File: config.mk
export PLATFORM = ihp-sg13g2
export DESIGN_NAME = fetch_unit
export DESIGN_NICKNAME = d
export VERILOG_FILES = /design/src/rtl/fetch_unit.sv
export SDC_FILE = /design/constraint.sdc
export NUM_CORES = 1
export LEC_CHECK = 0
export BUFFER_PORTS_ARGS = -buffer_cell sg13g2_buf_2
export CAP_MARGIN = 20
export CORE_MARGIN = 22
export CORE_UTILIZATION = 30
export CTS_BUF_LIST = sg13g2_buf_4 sg13g2_buf_8
export CTS_CLUSTER_DIAMETER = 50
export DETAILED_ROUTE_END_ITERATION = 6
export PLACE_DENSITY = 0.61
export SYNTH_ARGS = -nofsm -noshare
export SYNTH_HDL_FRONTEND = slang
export SYNTH_SLANG_ARGS = --single-unit
export TNS_END_PERCENT = 5
File: constraint.sdc
create_clock -name MAX10_CLK1_50 -period 1.8 [get_ports MAX10_CLK1_50]
set_clock_uncertainty 0.2 [all_clocks]
set_input_delay 0.09 -clock MAX10_CLK1_50 [delete_from_list [all_inputs] [get_ports MAX10_CLK1_50]]
set_output_delay 0.09 -clock MAX10_CLK1_50 [all_outputs]
set_load 0.01 [all_outputs]
File: src/rtl/fetch_unit.sv
// Instruction-fetch front end: owns the PC, drives a fixed-latency synchronous ROM,
// tracks in-flight reads and buffers returned words in a credit-limited queue.
module fetch_unit #(
    parameter int                DATA_W   = 32,
    parameter int                ADDR_W   = 8,
    parameter int                INSTR_W  = DATA_W,
    parameter int                ROM_LAT  = 1,
    parameter int                QDEPTH   = ROM_LAT + 1,
    parameter logic [ADDR_W-1:0] RESET_PC = '0
) (
    input  logic               MAX10_CLK1_50,
    input  logic               reset,
    output logic [ADDR_W-1:0]  rom_addr,
    input  logic [INSTR_W-1:0] rom_q,
    output logic [INSTR_W-1:0] instr,
    output logic [ADDR_W-1:0]  instr_pc,
    output logic               instr_valid,
    input  logic               instr_ready,
    input  logic               redir_valid,
    input  logic [1:0]         redir_type,
    input  logic [ADDR_W-1:0]  redir_base_pc,
    input  logic [15:0]        redir_imm,
    input  logic [25:0]        redir_jtarget,
    input  logic [31:0]        redir_reg,
    output logic [ADDR_W-1:0]  link_addr
);
    localparam int PTR_W = (QDEPTH > 1) ? $clog2(QDEPTH) : 1;
    localparam int CNT_W = $clog2(QDEPTH + ROM_LAT + 2) + 1;

    typedef enum logic {RUN = 1'b0, FLUSH = 1'b1} state_t;
    state_t state_q, state_d;

    logic [ADDR_W-1:0]  pc_q, pc_d;
    logic [ADDR_W-1:0]  rom_addr_q, rom_addr_d;
    logic [ROM_LAT-1:0] tag_vld_q, tag_vld_d;
    logic [ADDR_W-1:0]  tag_pc_q [ROM_LAT];
    logic [ADDR_W-1:0]  tag_pc_d [ROM_LAT];
    logic [INSTR_W-1:0] q_instr_q [QDEPTH];
    logic [ADDR_W-1:0]  q_pc_q [QDEPTH];
    logic [PTR_W-1:0]   head_q, head_d, tail_q, tail_d;
    logic [CNT_W-1:0]   count_q, count_d, inflight;
    logic               redirect, issue, push, pop;
    logic [ADDR_W-1:0]  target;
    logic signed [31:0] br_off;
    logic [31:0]        br_full;
    logic               unused_bits;

    function automatic logic [PTR_W-1:0] ptr_inc(input logic [PTR_W-1:0] p);
        return (p == PTR_W'(QDEPTH - 1)) ? '0 : p + 1'b1;
    endfunction

    // Redirect target: branch offsets are signed word counts relative to base+1.
    always_comb begin
        br_off  = {{16{redir_imm[15]}}, redir_imm};
        br_full = 32'(redir_base_pc) + 32'd1 + br_off;
        case (redir_type)
            2'b00:   target = br_full[ADDR_W-1:0];
            2'b01:   target = redir_jtarget[ADDR_W-1:0];
            default: target = redir_reg[ADDR_W-1:0];
        endcase
    end

    assign unused_bits = ^{br_full[31:ADDR_W], redir_jtarget[25:ADDR_W], redir_reg[31:ADDR_W]};

    always_comb begin
        inflight = '0;
        for (int i = 0; i < ROM_LAT; i++) begin
            inflight = inflight + CNT_W'(tag_vld_q[i]);
        end
    end

    // A word popped this cycle frees its slot in time for a fetch issued now.
    assign redirect    = redir_valid && (redir_type != 2'b11);
    assign instr_valid = (count_q != '0);
    assign pop         = instr_valid && instr_ready && !redirect;
    assign push        = tag_vld_q[ROM_LAT-1] && !redirect;
    assign issue       = !reset && !redirect &&
                         ((count_q + inflight) < (CNT_W'(QDEPTH) + CNT_W'(pop)));
    assign rom_addr    = reset ? RESET_PC : (issue ? pc_q : rom_addr_q);

    always_comb begin
        state_d    = redirect ? FLUSH : RUN;
        rom_addr_d = rom_addr;
        pc_d       = pc_q;
        if (redirect) begin
            pc_d = target;
        end else if (issue) begin
            pc_d = pc_q + 1'b1;
        end

        tag_vld_d[0] = issue;
        tag_pc_d[0]  = pc_q;
        for (int i = 1; i < ROM_LAT; i++) begin
            tag_vld_d[i] = tag_vld_q[i-1] && !redirect;
            tag_pc_d[i]  = tag_pc_q[i-1];
        end

        head_d  = head_q;
        tail_d  = tail_q;
        count_d = count_q;
        if (redirect) begin
            head_d  = '0;
            tail_d  = '0;
            count_d = '0;
        end else begin
            if (push) tail_d = ptr_inc(tail_q);
            if (pop)  head_d = ptr_inc(head_q);
            count_d = count_q + CNT_W'(push) - CNT_W'(pop);
        end
    end

    always_ff @(posedge MAX10_CLK1_50) begin
        if (reset) begin
            state_q    <= RUN;
            pc_q       <= RESET_PC;
            rom_addr_q <= RESET_PC;
            tag_vld_q  <= '0;
            head_q     <= '0;
            tail_q     <= '0;
            count_q    <= '0;
        end else begin
            state_q    <= state_d;
            pc_q       <= pc_d;
            rom_addr_q <= rom_addr_d;
            tag_vld_q  <= tag_vld_d;
            head_q     <= head_d;
            tail_q     <= tail_d;
            count_q    <= count_d;
        end
        tag_pc_q <= tag_pc_d;
        if (push) begin
            q_instr_q[tail_q] <= rom_q;
            q_pc_q[tail_q]    <= tag_pc_q[ROM_LAT-1];
        end
    end

    assign instr     = instr_valid ? q_instr_q[head_q] : '0;
    assign instr_pc  = instr_valid ? q_pc_q[head_q] : '0;
    assign link_addr = instr_pc + ADDR_W'(2);

    a_no_overflow: assert property (@(posedge MAX10_CLK1_50) disable iff (reset)
        !(push && !pop && (count_q == CNT_W'(QDEPTH))));
    a_flush_one_cycle: assert property (@(posedge MAX10_CLK1_50) disable iff (reset)
        (state_q == FLUSH && !redirect) |=> (state_q == RUN));
endmodule

File: ihp-sg13g2_excerpts/config.mk
# Some lines of ihp-sg13g2/config.mk
# A value set with ?= is a default, which the design's own settings replace.
export DONT_USE_CELLS += \
sg13g2_lgcp_1 \
sg13g2_sighold \
sg13g2_slgcp_1 \
sg13g2_dfrbp_2
export MIN_ROUTING_LAYER    ?= Metal2
export MAX_ROUTING_LAYER    ?= Metal5
File: ihp-sg13g2_excerpts/tech.lef
# Some lines of ihp-sg13g2/lef/sg13g2_tech.lef
LAYER Metal2
  TYPE ROUTING ;
  DIRECTION VERTICAL ;
  PITCH 0.48 ;
  WIDTH 0.20 ;
END Metal2
LAYER Metal3
  TYPE ROUTING ;
  DIRECTION HORIZONTAL ;
  PITCH 0.42 ;
  WIDTH 0.20 ;
END Metal3
LAYER Metal4
  TYPE ROUTING ;
  DIRECTION VERTICAL ;
  PITCH 0.48 ;
  WIDTH 0.20 ;
END Metal4
LAYER Metal5
  TYPE ROUTING ;
  DIRECTION HORIZONTAL ;
  PITCH 0.42 ;
  WIDTH 0.20 ;
END Metal5
# Some lines of ihp-sg13g2/lef/sg13g2_stdcell.lef
SITE CoreSite
  CLASS CORE ;
  SIZE 0.48 BY 3.78 ;
END CoreSite
File: ihp-sg13g2_excerpts/setRC.tcl
# Some lines of ihp-sg13g2/setRC.tcl
# Resistance in kohm and capacitance in pF, per um of wire. Final timing uses extracted values instead.
set_layer_rc -layer Metal2 -resistance 2.53519E-03 -capacitance 1.69121E-04
set_layer_rc -layer Metal3 -resistance 1.54329E-03 -capacitance 1.82832E-04
set_layer_rc -layer Metal4 -resistance 6.31424E-04 -capacitance 1.66454E-04
set_layer_rc -layer Metal5 -resistance 6.84051E-04 -capacitance 8.57431E-05
set_wire_rc -signal -resistance 2.07259E-03 -capacitance 1.73072E-04
set_wire_rc -clock -resistance 2.48603E-03 -capacitance 1.44812E-04
File: ihp-sg13g2_excerpts/cells.lib
/* An excerpt, not the whole library; the values are those that the flow read. It holds, for a
   selection of cell families, the type with the most instances after synthesis of run 1. Some cells
   of the worst setup path after layout of run 1 are included. Delay tables are given for some arcs
   of that path. The other tables are samples, cut to their first index points. Other cells,
   attributes and tables are omitted. */
/* ihp-sg13g2/lib/sg13g2_stdcell_typ_1p20V_25C.lib */
library (sg13g2_stdcell_typ_1p20V_25C) {
  delay_model : table_lookup;
  capacitive_load_unit (1,pf);
  leakage_power_unit : "1pW";
  time_unit : "1ns";
  voltage_unit : "1V";
  nom_temperature : 25;
  nom_voltage : 1.2;
  operating_conditions (sg13g2_stdcell_typ_1p20V_25C) {
    process : 1;
    temperature : 25;
    voltage : 1.2;
  }
  power_lut_template (POWER_7x7ds1) {
    variable_1 : input_transition_time;
    variable_2 : total_output_net_capacitance;
  }
  lu_table_template (TIMING_DELAY_7x7ds1) {
    variable_1 : input_net_transition;
    variable_2 : total_output_net_capacitance;
  }
  power_lut_template (passive_POWER_7x1ds1) {
    variable_1 : input_transition_time;
  }
  cell (sg13g2_and2_1) {
    area : 9.072;
    pin (X) {
      direction : "output";
      function : "(A*B)";
      timing () {
        related_pin : "B";
        timing_sense : positive_unate;
        timing_type : combinational;
        cell_rise (TIMING_DELAY_7x7ds1) {
          index_1 ("0.0186, 0.0966, 0.174, 0.3294, 0.6408, 1.263, 2.5074");
          index_2 ("0.001, 0.0234, 0.039, 0.0648, 0.108, 0.18, 0.3");
          values ( \
            "0.0708644, 0.139707, 0.183297, 0.254913, 0.374553, 0.573992, 0.906072", \
            "0.101782, 0.171414, 0.21506, 0.286705, 0.406499, 0.60576, 0.938076", \
            "0.12286, 0.19369, 0.237393, 0.309169, 0.428788, 0.628273, 0.960245", \
            "0.153264, 0.226618, 0.270243, 0.341977, 0.461873, 0.661303, 0.993491", \
            "0.194895, 0.275986, 0.319144, 0.390797, 0.510158, 0.709518, 1.04161", \
            "0.249501, 0.343695, 0.388548, 0.460117, 0.57928, 0.778562, 1.11102", \
            "0.321032, 0.436225, 0.485923, 0.559083, 0.679413, 0.879465, 1.2122" \
          );
        }
      }
    }
    pin (A) {
      direction : "input";
      capacitance : 0.00254256;
    }
    pin (B) {
      direction : "input";
      capacitance : 0.00253612;
    }
  }
  cell (sg13g2_buf_2) {
    area : 9.072;
    pin (X) {
      direction : "output";
      function : "A";
      timing () {
        related_pin : "A";
        timing_sense : positive_unate;
        timing_type : combinational;
        cell_rise (TIMING_DELAY_7x7ds1) {
          index_1 ("0.0186, 0.0966, 0.174, 0.3294, 0.6408, 1.263, 2.5074");
          index_2 ("0.001, 0.0468, 0.078, 0.1296, 0.216, 0.36, 0.6");
          values ( \
            "0.0560683, 0.126202, 0.169967, 0.241918, 0.362315, 0.562233, 0.895548", \
            "0.0935084, 0.164723, 0.20844, 0.280341, 0.400506, 0.601202, 0.934418", \
            "0.117733, 0.190429, 0.234213, 0.306203, 0.42641, 0.626761, 0.960431", \
            "0.152792, 0.229717, 0.272788, 0.344359, 0.46425, 0.664215, 0.997503", \
            "0.200937, 0.287749, 0.330368, 0.401223, 0.520785, 0.719891, 1.05289", \
            "0.26609, 0.368462, 0.411913, 0.48229, 0.601108, 0.800279, 1.13212", \
            "0.354724, 0.48041, 0.528316, 0.600564, 0.719995, 0.917843, 1.24889" \
          );
        }
      }
    }
    pin (A) {
      direction : "input";
      capacitance : 0.00261926;
    }
  }
  cell (sg13g2_dfrbpq_1) {
    area : 48.9888;
    cell_leakage_power : 510.516;
    pin (Q) {
      direction : "output";
      function : "IQ";
    }
    pin (CLK) {
      direction : "input";
      capacitance : 0.00276968;
      internal_power () {
        rise_power (passive_POWER_7x1ds1) {
          index_1 ("0.0186, 0.0966, 0.174");
          values ( \
            "0.0110468, 0.0106605, 0.0106869" \
          );
        }
      }
    }
    pin (D) {
      direction : "input";
      capacitance : 0.00141962;
    }
    pin (RESET_B) {
      direction : "input";
      capacitance : 0.00508666;
    }
    ff (IQ,IQN) {
      clear : "RESET_B'";
      clocked_on : "CLK";
      next_state : "D";
    }
  }
  cell (sg13g2_mux2_1) {
    area : 18.144;
    cell_leakage_power : 246.339;
    pin (X) {
      direction : "output";
      function : "(!S*A0)+(S*A1)";
      internal_power () {
        related_pin : "S";
        rise_power (POWER_7x7ds1) {
          index_1 ("0.0186, 0.0966");
          index_2 ("0.001, 0.0234");
          values ( \
            "0.00907677, 0.00945737", \
            "0.00898543, 0.00934673" \
          );
        }
      }
    }
    pin (A0) {
      direction : "input";
      capacitance : 0.00278055;
    }
    pin (A1) {
      direction : "input";
      capacitance : 0.00288461;
    }
    pin (S) {
      direction : "input";
      capacitance : 0.00505031;
    }
  }
  cell (sg13g2_nand2_1) {
    area : 7.2576;
    cell_leakage_power : 81.2456;
    pin (Y) {
      direction : "output";
      function : "!(A*B)";
    }
    pin (A) {
      direction : "input";
      capacitance : 0.00288593;
    }
    pin (B) {
      direction : "input";
      capacitance : 0.00297812;
    }
  }
}
== The excerpt's cells in the synthesized netlist of run 1 ==
Cells by type
  dfrbpq_1: count 112, area 5486.7 um2
  mux2_1: count 89, area 1614.8 um2
  nand2_1: count 63, area 457.2 um2
  buf_2: count 16, area 145.2 um2
  and2_1: count 8, area 72.6 um2
  types not in the excerpt (30): count 300, area 2975.5 um2
  all cells: count 588, area 10752.0 um2

== Worst setup path after layout of run 1, arc by arc ==
With extracted wires. A load is pins plus wire; the timer also models wire resistance, so a delay can differ from the table's value at that load.
Start of the path
  path type: register to output
  clock arrival at the launching flip-flop: 0.2282 ns
Arc by arc
  dfrbpq_2: timing arc CLK to Q, transitions rise to fall, wire delay to the input 0.0000 ns, input transition 0.0315 ns, fanout 8, output load 0.0441 pF, cell delay 0.2314 ns
  mux2_1: timing arc S to X, transitions fall to rise, wire delay to the input 0.0003 ns, input transition 0.0803 ns, fanout 3, output load 0.0177 pF, cell delay 0.1934 ns
  and2_1: timing arc B to X, transitions rise to rise, wire delay to the input 0.0001 ns, input transition 0.0856 ns, fanout 4, output load 0.0214 pF, cell delay 0.1606 ns
  and3_2: timing arc C to X, transitions rise to rise, wire delay to the input 0.0003 ns, input transition 0.0974 ns, fanout 3, output load 0.0190 pF, cell delay 0.1901 ns
  nand3_1: timing arc C to Y, transitions rise to fall, wire delay to the input 0.0004 ns, input transition 0.0632 ns, fanout 1, output load 0.0058 pF, cell delay 0.1014 ns
  mux2_1: timing arc S to X, transitions fall to rise, wire delay to the input 0.0000 ns, input transition 0.0825 ns, fanout 1, output load 0.0106 pF, cell delay 0.1724 ns
  buf_2: timing arc A to X, transitions rise to rise, wire delay to the input 0.0002 ns, input transition 0.0623 ns, fanout 1, output load 0.0184 pF, cell delay 0.1038 ns
At the end point
  data arrival time: 1.3829 ns
  required time: 1.5100 ns
  setup slack: 0.1271 ns

==> load_flow_metrics.sql, run 1 <==
INSERT INTO impl_metrics (metric_group, metric, value, unit) VALUES
('grt', 'first_global_vias', '5011', ''),
('drt', 'via_per_inst', '5.211', ''),
('drt', 'wirelength', '21360', 'um'),
('timing', 'timing_worst_slew_pin_value', '0.2440', 'ns'),
('drt', 'detail_route.wl_per_cell', '23.89', 'um'),
('critical_path', 'crit_top_cell', 'mux2_1', ''),
('critical_path', 'crit_required', '1.51', 'ns'),
('die', 'starting_density_of_the_core', '0.3070', ''),
('timing', 'finalCriticalPeriod', '1.673', 'ns'),
('timing', 'tns', '0', 'ns'),
('critical_path', 'setup.worst_path.start_class', 'flip-flop', ''),
('logic_synthesis', 'yosys-top-cells-area', 'dfrbpq_1 (51%), mux2_1 (15%), a21oi_1 (4.9%)', ''),
('drt', 'route.antenna.remaining_nets', '0', ''),
('clocking', 'cts-buffers-inserted', '17', ''),
('critical_path', 'critPathTopFamily', 'simple AND/OR/NAND/NOR gates', ''),
('drt', 'detailedRoute.firstIterationViolations', '148', ''),
('timing', 'fmax', '597.7', 'MHz'),
('logic_synthesis', 'synth-seq-cells', '112', ''),
('grt', 'globalRoutemetal3Util', '0.09729', ''),
('finish', 'postLayoutCellArea', '13790', 'um2'),
('drt', 'drt_pass_1_iters', '4', ''),
('outcome', 'failed_checks', 'fanout limit', ''),
('timing', 'timing.hold.ws', '0.02942', 'ns'),
('critical_path', 'setup.worst_path.class', 'reg2out', ''),
('logic_synthesis', 'yosysWarnings', '1', ''),
('grt', 'gr-usage-metal2', '0.1148', ''),
('grt', 'grt_metal4_usage', '0', ''),
('place', 'io_buffer_count', '126', ''),
('logic_synthesis', 'post_synth_num_cell_types', '35', ''),
('timing', 'final-hold-violation-count', '0', ''),
('finish', 'drive_above_1_share', '0.1969', ''),
('timing', 'timing.max_slew.rel_slack', '0.9027', ''),
('logic_synthesis', 'cell_type_with_the_largest_total_area_after_synthesis', 'dfrbpq_1', ''),
('logic_synthesis', 'syn_avg_cell_area', '18.29', 'um2'),
('critical_path', 'crit_path_end_kind', 'output port', ''),
('place', 'placed_cell_area', '12710', 'um2'),
('drt', 'residual_drc', '0', ''),
('logic_synthesis', 'netlist_instances', '588', ''),
('die', 'die-width', '233.3', 'um'),
('finish', 'antenna-diode-count', '0', ''),
('place', 'globalplace.congestion', '0.5742', ''),
('clocking', 'cts-root-to-sink-buffers', '2', ''),
('grt', 'grt_start_max_net_pins', '17', ''),
('die', 'die_height', '233.3', 'um'),
('finish', 'fin_util', '0.3936', ''),
('place', 'detailedPlacementHpwl', '16790', 'um'),
('outcome', 'status', 'finished with violations', ''),
('timing', 'finalCritPeriodShare', '0.9294', ''),
('logic_synthesis', 'netlist.area_leader.share', '0.5103', ''),
('finish', 'area_used_by_multi_input_combinational_logic', '4808', 'um2'),
('timing', 'drv_fanout', '1', ''),
('pwr', 'power.density_cell_area', '496.1', 'nW/um2'),
('grt', 'first_pass_grt_wire_length', '32720', 'um'),
('pwr', 'p_leak', '1410', 'nW'),
('grt', 'antenna_found_initial', '0', ''),
('critical_path', 'timing.critical_path.buf_inv', '1', ''),
('clocking', 'cts_sinks', '112', ''),
('finish', 'layout.area.seq', '5490', 'um2'),
('finish', 'finish.net_count', '1016', ''),
('die', 'num_tap_cells', '0', ''),
('critical_path', 'timing.critical_path.slowest_stage_cell', 'dfrbpq_2', ''),
('die', 'io_pins', '177', ''),
('timing', 'final_max_slew_viol_count', '0', ''),
('grt', 'grt_usage', '0.05271', ''),
('clocking', 'cts_tree', 'built', ''),
('grt', 'gr-total-overflow', '0', ''),
('clocking', 'insertion_delay', '0.23', 'ns'),
('logic_synthesis', 'mappedNetlistArea', '10750', 'um2'),
('finish', 'nFillCells', '2165', ''),
('finish', 'flow.area_growth_from_synthesis', '28.21', '%'),
('critical_path', 'critical_path_peak_fanout', '8', '');
[sequential cells by signal, indices dropped and copies added, names as in the netlist, named ones only]
register,flops
tag_pc_q,8
count_q,4
q_instr_q,64
head_q,1
q_pc_q,16
rom_addr_q,8
tag_vld_q,1
pc_q,8
tail_q,1
[power breakdown]
part	internal (mW)	switching (mW)	total [mW]
logic	0.660	0.527	1.19
clock network	0.689	0.591	1.28
registers	4.17	0.200	4.37
[cell usage after synthesis, types with 2 or more instances]
master and count:
nor2b_1 5, a21o_1 9, and2_1 8, xnor2_1 15, and3_1 3, nand2_2 2
nand2b_1 50, buf_4 6, dfrbpq_1 112, a21oi_1 58, nor3_2 2, a22oi_1 4
nand3_1 9, a221oi_1 5, nand4_1 2, a21oi_2 3, mux2_1 89, nor4_2 2
buf_1 18, buf_2 16, nor3_1 3, xor2_1 14, nor2_1 37, inv_1 6
o21ai_1 36, buf_8 2, nand2_1 63, or2_1 2
[path summary, 6_finish.rpt]
check | start | end | slack [ns] | cells after the start
worst min-delay path | redir_reg[2] | pc_q[2] | 0.03 | 5
worst min register to register | pc_q[7] | tag_pc_q[7] | 0.05 | 0
worst max register to register | pc_q[3] | pc_q[6] | 0.31 | 7
worst max-delay path | flip-flop | link_addr[7] | 0.13 | 6
[layout make-up]
type / count / area share
Multi-Input combinational cell: 425 / 0.3488
Inverter: 8 / 0.003685
Sequential cell: 112 / 0.3983
Timing Repair Buffer: 220 / 0.1612
Tie cell: 112 / 0.05896
Clock buffer: 17 / 0.02909
[kinds of logic (layout without fill, tap and decap cells)]
kind of cell,count (synthesis),in the layout,synth area share
AND/OR/NAND/NOR,192,192,0.1520
AO/OA/AOI/OAI,115,115,0.1048
flip-flops,112,112,0.5103
multiplexers,89,89,0.1502
buffers and inverters,50,245,0.04286
XOR/XNOR,29,29,0.03915
other,1,112,0.0006750
[cell usage in the layout, fill, tap and decap left out, types with 37 or more instances in the layout]
master | Yosys | final
nand2b_1 | 50 | 50
tiehi | 1 | 112
a21oi_1 | 58 | 56
nand2_1 | 63 | 63
nor2_1 | 37 | 37
mux2_1 | 89 | 89
buf_1 | 18 | 39
buf_2 | 16 | 141
dlygate4sd3_1 | 0 | 39
dfrbpq_1 | 112 | 110
[worst min-delay path, delay by kind of cell]
kind / cells / cell delay [ns]
AND/OR/NAND/NOR: 1 / 0.04
AO/OA/AOI/OAI: 3 / 0.20
buffers and inverters: 1 / 0.05
[per-layer routing]
layer   part of all wire  wire length [um]
Metal2              0.49             10420
Metal3              0.51             10840
Metal4            0.0029                61
Metal5            0.0013                28
[what timing repair did]
action | 4_1_cts | 5_1_grt
gates resized for setup | 5 | 6
hold buffers | 39 | 0
endpoints found under the hold margin | 76 | 0
pin swaps | 2 | 1
setup buffers | 1 | 1
endpoints found under the setup margin | 29 | 33
[through the flow]
stage	worst slack (ns)	std cells	power [mW]
final	0.1271	894	6.840
after global routing	0.004978	894	7.139
after CTS	0.006978	893	6.899
after detailed placement	0.1899	836	5.544
after global placement	0.2084	836	5.521
after floorplan	0.4633	699	5.140
(Power assumes the default switching activity.)
==> run 2: changes to the inputs <==
--- a/config.mk
+++ b/config.mk
@@ -9,7 +9,7 @@
 export CAP_MARGIN = 20
 export CORE_MARGIN = 22
 export CORE_UTILIZATION = 30
-export CTS_BUF_LIST = sg13g2_buf_4 sg13g2_buf_8
+export CTS_BUF_LIST = sg13g2_buf_16
 export CTS_CLUSTER_DIAMETER = 50
 export DETAILED_ROUTE_END_ITERATION = 6
 export PLACE_DENSITY = 0.61
==> run 2 against run 1 <==
The run still ends with fanout limit unresolved. Maximum frequency rose by 1.1%. Cell count decreased by 0.11%. Non-clock buffer count shrank 1. Combinational power about the same. Worst hold slack better by 0.010 ns. Sequential share of layout area shrank 0.98 points. Global-route usage is 0.066 points higher. Routed wire length rose by 0.47%. Sequential power hardly changed. Critical endpoint unchanged. Largest power group unchanged.
==> load_flow_metrics.sql, run 2 (synthesis gave the netlist of run 1 again) <==
INSERT INTO impl_metrics (metric_group, metric, value, unit) VALUES
('timing', 'final-hold-violation-count', '0', ''),
('timing', 'fmax', '604.4', 'MHz'),
('drt', 'route.antenna.remaining_nets', '0', ''),
('timing', 'tns', '0', 'ns'),
('outcome', 'status', 'finished with violations', ''),
('drt', 'wirelength', '21460', 'um'),
('clocking', 'cts_tree', 'built', ''),
('critical_path', 'ff2ff_path_depth', '7', ''),
('clocking', 'cts-root-to-sink-buffers', '2', ''),
('die', 'placeableCoreArea', '35030', 'um2'),
('drt', 'drt_pass_1_iters', '4', ''),
('grt', 'grt_start_max_net_pins', '17', ''),
('critical_path', 'crit_path_end_kind', 'output port', ''),
('die', 'die-width', '233.3', 'um'),
('finish', 'finish.net_count', '1015', ''),
('finish', 'largest_register_ffs', '64', ''),
('die', 'io_pins', '177', ''),
('finish', 'fin_util', '0.4036', ''),
('drt', 'vias', '4627', ''),
('clocking', 'cts-buffers-inserted', '17', ''),
('critical_path', 'timing.critical_path.slowest_stage_cell', 'dfrbpq_2', ''),
('critical_path', 'timing.critical_path.buf_inv', '1', ''),
('critical_path', 'setup.worst_path.class', 'reg2out', ''),
('grt', 'gr-usage-metal2', '0.1177', ''),
('die', 'rows', '49', ''),
('pwr', 'p_leak', '1401', 'nW'),
('critical_path', 'critical-path-max-stage-delay', '0.23', 'ns'),
('critical_path', 'critPathTopFamily', 'simple AND/OR/NAND/NOR gates', ''),
('finish', 'layout.area.seq', '5492', 'um2'),
('timing', 'setup_viol_count_final', '0', ''),
('place', 'globalplace.congestion', '0.5742', ''),
('critical_path', 'worst_path_depth', '6', ''),
('die', 'starting_density_of_the_core', '0.3070', ''),
('finish', 'antenna-diode-count', '0', ''),
('critical_path', 'crit_top_cell', 'mux2_1', ''),
('place', 'detailedPlacementHpwl', '16790', 'um'),
('critical_path', 'critical_path_peak_fanout', '8', ''),
('run', 'drv_cap', '0', ''),
('drt', 'via_per_inst', '5.181', ''),
('grt', 'globalRoutemetal3Util', '0.09735', ''),
('finish', 'registers.top_by_ff_count', 'q_instr_q', ''),
('grt', 'first_global_vias', '5008', ''),
('drt', 'detail_route.wl_per_cell', '24.03', 'um'),
('grt', 'gr-total-overflow', '0', ''),
('critical_path', 'path_cells', 'mux2_1, and2_1, and3_2, nand3_1, mux2_1, buf_2', ''),
('clocking', 'cts.clk_slew.worst_paths', '0.03', 'ns'),
('place', 'io_buffer_count', '126', ''),
('clocking', 'cts_sinks', '112', ''),
('hold_path', 'hp-class', 'in2reg', ''),
('finish', 'area_used_by_multi_input_combinational_logic', '4808', 'um2'),
('pwr', 'power.density_cell_area', '539.9', 'nW/um2'),
('grt', 'grt_usage', '0.05336', ''),
('die', 'die-area', '54440', 'um2'),
('timing', 'timing.hold.ws', '0.03949', 'ns'),
('drt', 'residual_drc', '0', ''),
('critical_path', 'rr_startpoint', 'pc_q[3]', ''),
('clocking', 'insertion_delay', '0.21', 'ns'),
('grt', 'antenna_found_initial', '0', ''),
('critical_path', 'crit_required', '1.51', 'ns'),
('pwr', 'vdd_ir_drop_max', '9.357', 'mV'),
('grt', 'grt_metal4_usage', '0', ''),
('clocking', 'cts_max_level', '4', ''),
('hold_path', 'min-delay-start', 'redir_reg[7]', ''),
('die', 'num_tap_cells', '0', ''),
('outcome', 'failed_checks', 'fanout limit', ''),
('grt', 'globalRoute.busiestLayer', 'Metal2', ''),
('timing', 'timing_worst_slew_pin_value', '0.2433', 'ns'),
('critical_path', 'setup.worst_path.start_class', 'flip-flop', ''),
('timing', 'final_max_slew_viol_count', '0', ''),
('timing', 'drv_fanout', '1', ''),
('drt', 'detailedRoute.firstIterationViolations', '151', ''),
('timing', 'timing.max_slew.rel_slack', '0.9030', ''),
('finish', 'most_common_library_cell_in_the_layout_ignoring_fill_and_taps', 'buf_2', ''),
('finish', 'drive_above_1_share', '0.1960', ''),
('hold_path', 'worstHoldPathCells', '4', ''),
('timing', 'finalCriticalPeriod', '1.654', 'ns'),
('critical_path', 'crit_arrival', '1.36', 'ns'),
('timing', 'finalCritPeriodShare', '0.9191', ''),
('grt', 'first_pass_grt_wire_length', '33000', 'um'),
('finish', 'flow.area_growth_from_synthesis', '31.49', '%'),
('finish', 'biggestRegsByFlops', 'q_instr_q x64, q_pc_q x16', ''),
('finish', 'nFillCells', '2132', ''),
('timing', 'grt_setup_unrepaired', 'false', ''),
('clocking', 'clk_root_buffer_cell', 'buf_16', ''),
('finish', 'final_cell_mix', 'buf_2 (139), tiehi (112), dfrbpq_1 (109), mux2_1 (89), nand2_1 (63)', ''),
('die', 'die_height', '233.3', 'um');
run 2: worst register-to-register path, stage delays in order (launching register included):
cell	delay [ns]
dfrbpq_1	0.23
and4_1	0.22
and2_1	0.13
nand3_1	0.17
o21ai_1	0.16
a21oi_1	0.07
nor4_2	0.10
a221oi_1	0.09
run 2: power breakdown:
part           switching [mW]  internal [mW]
combinational           0.529          0.657
clock                   0.706           1.36
sequential              0.199           4.18
run 2: layer usage:
metal | wire length [um] | vias up | share of wire
Metal3 | 10780 | 11 | 0.50
Metal4 | 66 | 0 | 0.0031
Metal5 | 0 | - | 0
Metal1 | - | 2584 | -
Metal2 | 10610 | 2032 | 0.49
run 2: final timing paths:
path	slack (ns)	endpoint
max reg2reg	0.31	pc_q[6]
min reg2reg	0.05	tag_pc_q[7]
min	0.04	pc_q[7]
max	0.15	link_addr[7]
run 2: cell type report:
cell class,instances,share of cell area
sequential,112,0.3885
multi-input combinational,425,0.3401
timing repair buffer,219,0.1558
tie,112,0.05749
clock buffer,17,0.05454
inverter,8,0.003593
run 2: per-stage QoR:
| stage | setup WS [ns] | cell area (um2) | power, mW | cells |
|---|---|---|---|---|
| 5_1_grt | 0.004016 | 14140 | 7.957 | 893 |
| 4_1_cts | 0.001999 | 14110 | 7.702 | 892 |
| 6_report | 0.1456 | 14140 | 7.633 | 893 |
| 3_3_place_gp | 0.2084 | 12710 | 5.521 | 836 |
| 3_5_place_dp | 0.1899 | 12710 | 5.544 | 836 |
| 2_1_floorplan | 0.4633 | 11560 | 5.140 | 699 |
run 2: timing repair:
| item | in CTS | in global routing |
|---|---|---|
| setup buffers | 1 | 1 |
| gates resized for setup | 5 | 5 |
| hold endpoints to repair | 75 | 0 |
| setup endpoints to repair | 29 | 30 |
| hold buffers | 38 | 0 |
| pin swaps | 2 | 1 |
==> run 3: changes to the inputs <==
==> constraint.sdc (replaced) <==
create_clock -name MAX10_CLK1_50 -period 1.8 [get_ports MAX10_CLK1_50]
set_clock_uncertainty 0.2 [all_clocks]
set_input_delay 0 -clock MAX10_CLK1_50 [delete_from_list [all_inputs] [get_ports MAX10_CLK1_50]]
set_output_delay 0 -clock MAX10_CLK1_50 [all_outputs]
set_load 0.01 [all_outputs]
==> run 3 against run 2 <==
Register-to-register slack lost 0.06 ns. Cell count is 1.0% higher. Largest cell class unchanged. Count of clock-buffer cells in the layout stayed put. Routed wire length fell by 1.2%. Non-clock buffer count grew 9. The run still ends with fanout limit unresolved. First-iteration DRC count increased by 15%. Critical endpoint is now pc_q[7]. Worst setup slack better by 0.00096 ns.
==> load_flow_metrics.sql, run 3 (synthesis gave the netlist of run 1 again) <==
INSERT INTO impl_metrics (metric_group, metric, value, unit) VALUES
('outcome', 'status', 'finished with violations', ''),
('outcome', 'failed_checks', 'fanout limit', ''),
('place', 'placed_cell_area', '12710', 'um2'),
('finish', 'largest_register_ffs', '64', ''),
('timing', 'fmax', '604.8', 'MHz'),
('hold_path', 'worstHoldPathCells', '6', ''),
('clocking', 'cts.clk_slew.worst_paths', '0.03', 'ns'),
('clocking', 'cts_sinks', '112', ''),
('pwr', 'total_power', '7.621', 'mW'),
('run', 'drv_cap', '0', ''),
('die', 'die-area', '54440', 'um2'),
('drt', 'drt_pass_1_iters', '4', ''),
('drt', 'wirelength', '21190', 'um'),
('timing', 'final-hold-violation-count', '0', ''),
('grt', 'grt_start_max_net_pins', '17', ''),
('finish', 'drive_above_1_share', '0.1896', ''),
('die', 'die_height', '233.3', 'um'),
('pwr', 'clock_power_share', '0.268', ''),
('critical_path', 'crit_required', '1.67', 'ns'),
('finish', 'flow.area_growth_from_synthesis', '33.09', '%'),
('timing', 'finalCritPeriodShare', '0.9186', ''),
('finish', 'antenna-diode-count', '0', ''),
('clocking', 'clk_root_buffer_cell', 'buf_16', ''),
('timing', 'setup_viol_count_final', '0', ''),
('critical_path', 'critical_path_peak_fanout', '8', ''),
('drt', 'detail_route.wl_per_cell', '23.49', 'um'),
('die', 'rows', '49', ''),
('die', 'starting_density_of_the_core', '0.3070', ''),
('critical_path', 'setup.worst_path.start_class', 'input port', ''),
('clocking', 'cts_tree', 'built', ''),
('clocking', 'cts_max_level', '4', ''),
('timing', 'final_max_slew_viol_count', '0', ''),
('drt', 'residual_drc', '0', ''),
('timing', 'timing.hold.ws', '0.03262', 'ns'),
('drt', 'route.antenna.remaining_nets', '0', ''),
('timing', 'grt_setup_unrepaired', 'false', ''),
('critical_path', 'ff2ff_path_depth', '5', ''),
('critical_path', 'setup.worst_path.class', 'in2reg', ''),
('pwr', 'vdd_ir_drop_max', '8.642', 'mV'),
('grt', 'grt_usage', '0.05239', ''),
('pwr', 'total_switching_power', '1.407', 'mW'),
('finish', 'fin_util', '0.4085', ''),
('grt', 'first_global_vias', '5064', ''),
('finish', 'finish.net_count', '1024', ''),
('timing', 'tns', '0', 'ns'),
('critical_path', 'crit_arrival', '1.52', 'ns'),
('drt', 'vias', '4674', ''),
('die', 'die-width', '233.3', 'um'),
('pwr', 'p_leak', '1392', 'nW'),
('finish', 'final_cell_mix', 'buf_2 (138), tiehi (112), dfrbpq_1 (111), mux2_1 (89), nand2_1 (63)', ''),
('die', 'num_tap_cells', '0', ''),
('grt', 'first_pass_grt_wire_length', '32570', 'um'),
('drt', 'detailedRoute.firstIterationViolations', '174', ''),
('place', 'globalplace.congestion', '0.5730', ''),
('place', 'io_buffer_count', '126', ''),
('pwr', 'combinationalPowerShare', '0.157', ''),
('grt', 'gr-total-overflow', '0', ''),
('hold_path', 'hp-class', 'in2reg', ''),
('pwr', 'power_report.internal_total', '6.213', 'mW'),
('clocking', 'cts-buffers-inserted', '17', ''),
('finish', 'postLayoutCellArea', '14310', 'um2'),
('pwr', 'netSwitchingFraction', '0.1846', ''),
('grt', 'antenna_found_initial', '0', ''),
('clocking', 'cts-root-to-sink-buffers', '2', ''),
('timing', 'timing_worst_slew_pin_value', '0.3987', 'ns'),
('finish', 'biggestRegsByFlops', 'q_instr_q x64, q_pc_q x16', ''),
('timing', 'drv_fanout', '1', ''),
('clocking', 'insertion_delay', '0.21', 'ns'),
('die', 'io_pins', '177', ''),
('die', 'placeableCoreArea', '35030', 'um2'),
('pwr', 'p_seq_frac', '0.574', ''),
('timing', 'finalCriticalPeriod', '1.653', 'ns'),
('finish', 'registers.top_by_ff_count', 'q_instr_q', ''),
('drt', 'via_per_inst', '5.182', ''),
('finish', 'most_common_library_cell_in_the_layout_ignoring_fill_and_taps', 'buf_2', ''),
('critical_path', 'crit_path_end_kind', 'flip-flop', ''),
('place', 'detailedPlacementHpwl', '16700', 'um'),
('timing', 'timing.max_slew.rel_slack', '0.8410', ''),
('pwr', 'power.density_cell_area', '532.6', 'nW/um2');
## run 3: through the flow
stage / cells / setup WS (ns)
6_report: 902 / 0.1465
4_1_cts: 900 / 0.009549
3_5_place_dp: 834 / 0.2491
2_1_floorplan: 699 / 0.4633
5_1_grt: 902 / 0.0006662
3_3_place_gp: 834 / 0.2409
## run 3: power by group through the flow
stage	registers, mW	clock network, mW	logic [mW]
6_report	4.38	2.05	1.20
4_1_cts	4.38	2.10	1.21
5_1_grt	4.43	2.18	1.33
2_1_floorplan	4.34	0	0.800
3_5_place_dp	4.41	0	1.13
3_3_place_gp	4.40	0	1.12
## run 3: critical path: stages
cell,delay [ns]
dlygate4sd3_1,0.35
buf_2,0.12
buf_2,0.14
buf_1,0.16
a21o_1,0.14
a21oi_1,0.06
dlygate4sd3_1,0.39
a221oi_1,0.15
## run 3: path summary, 6_finish.rpt
| kind | slack (ns) | start | endpoint |
|---|---|---|---|
| setup / recovery | 0.15 | redir_type[0] | pc_q[7] |
| hold / removal | 0.03 | redir_imm[7] | pc_q[7] |
| setup reg to reg | 0.25 | tag_vld_q | q_instr_q[0][17] |
| hold reg to reg | 0.05 | pc_q[6] | tag_pc_q[6] |
## run 3: per-layer routing
metal / track usage / up-vias / wire (um)
Metal3: 0.09641 / 23 / 10810
Metal1: - / 2600 / -
Metal5: 0 / - / 0
Metal2: 0.1145 / 2051 / 10280
Metal4: 0 / 0 / 105
## run 3: cell type report
type / instances / area (um2)
Clock buffer: 17 / 771.1
Timing Repair Buffer: 228 / 2390
Multi-Input combinational cell: 425 / 4797
Tie cell: 112 / 812.9
Inverter: 8 / 50.80
Sequential cell: 112 / 5489
Fill cell: 2127 / 20720
## run 3: what timing repair did
| item | 4_1_cts | 5_1_grt |
|---|---|---|
| hold buffers | 49 | 0 |
| endpoints found under the setup margin | 0 | 25 |
| setup buffers | 0 | 2 |
| hold endpoints to repair | 81 | 0 |
| resized for setup | 0 | 7 |
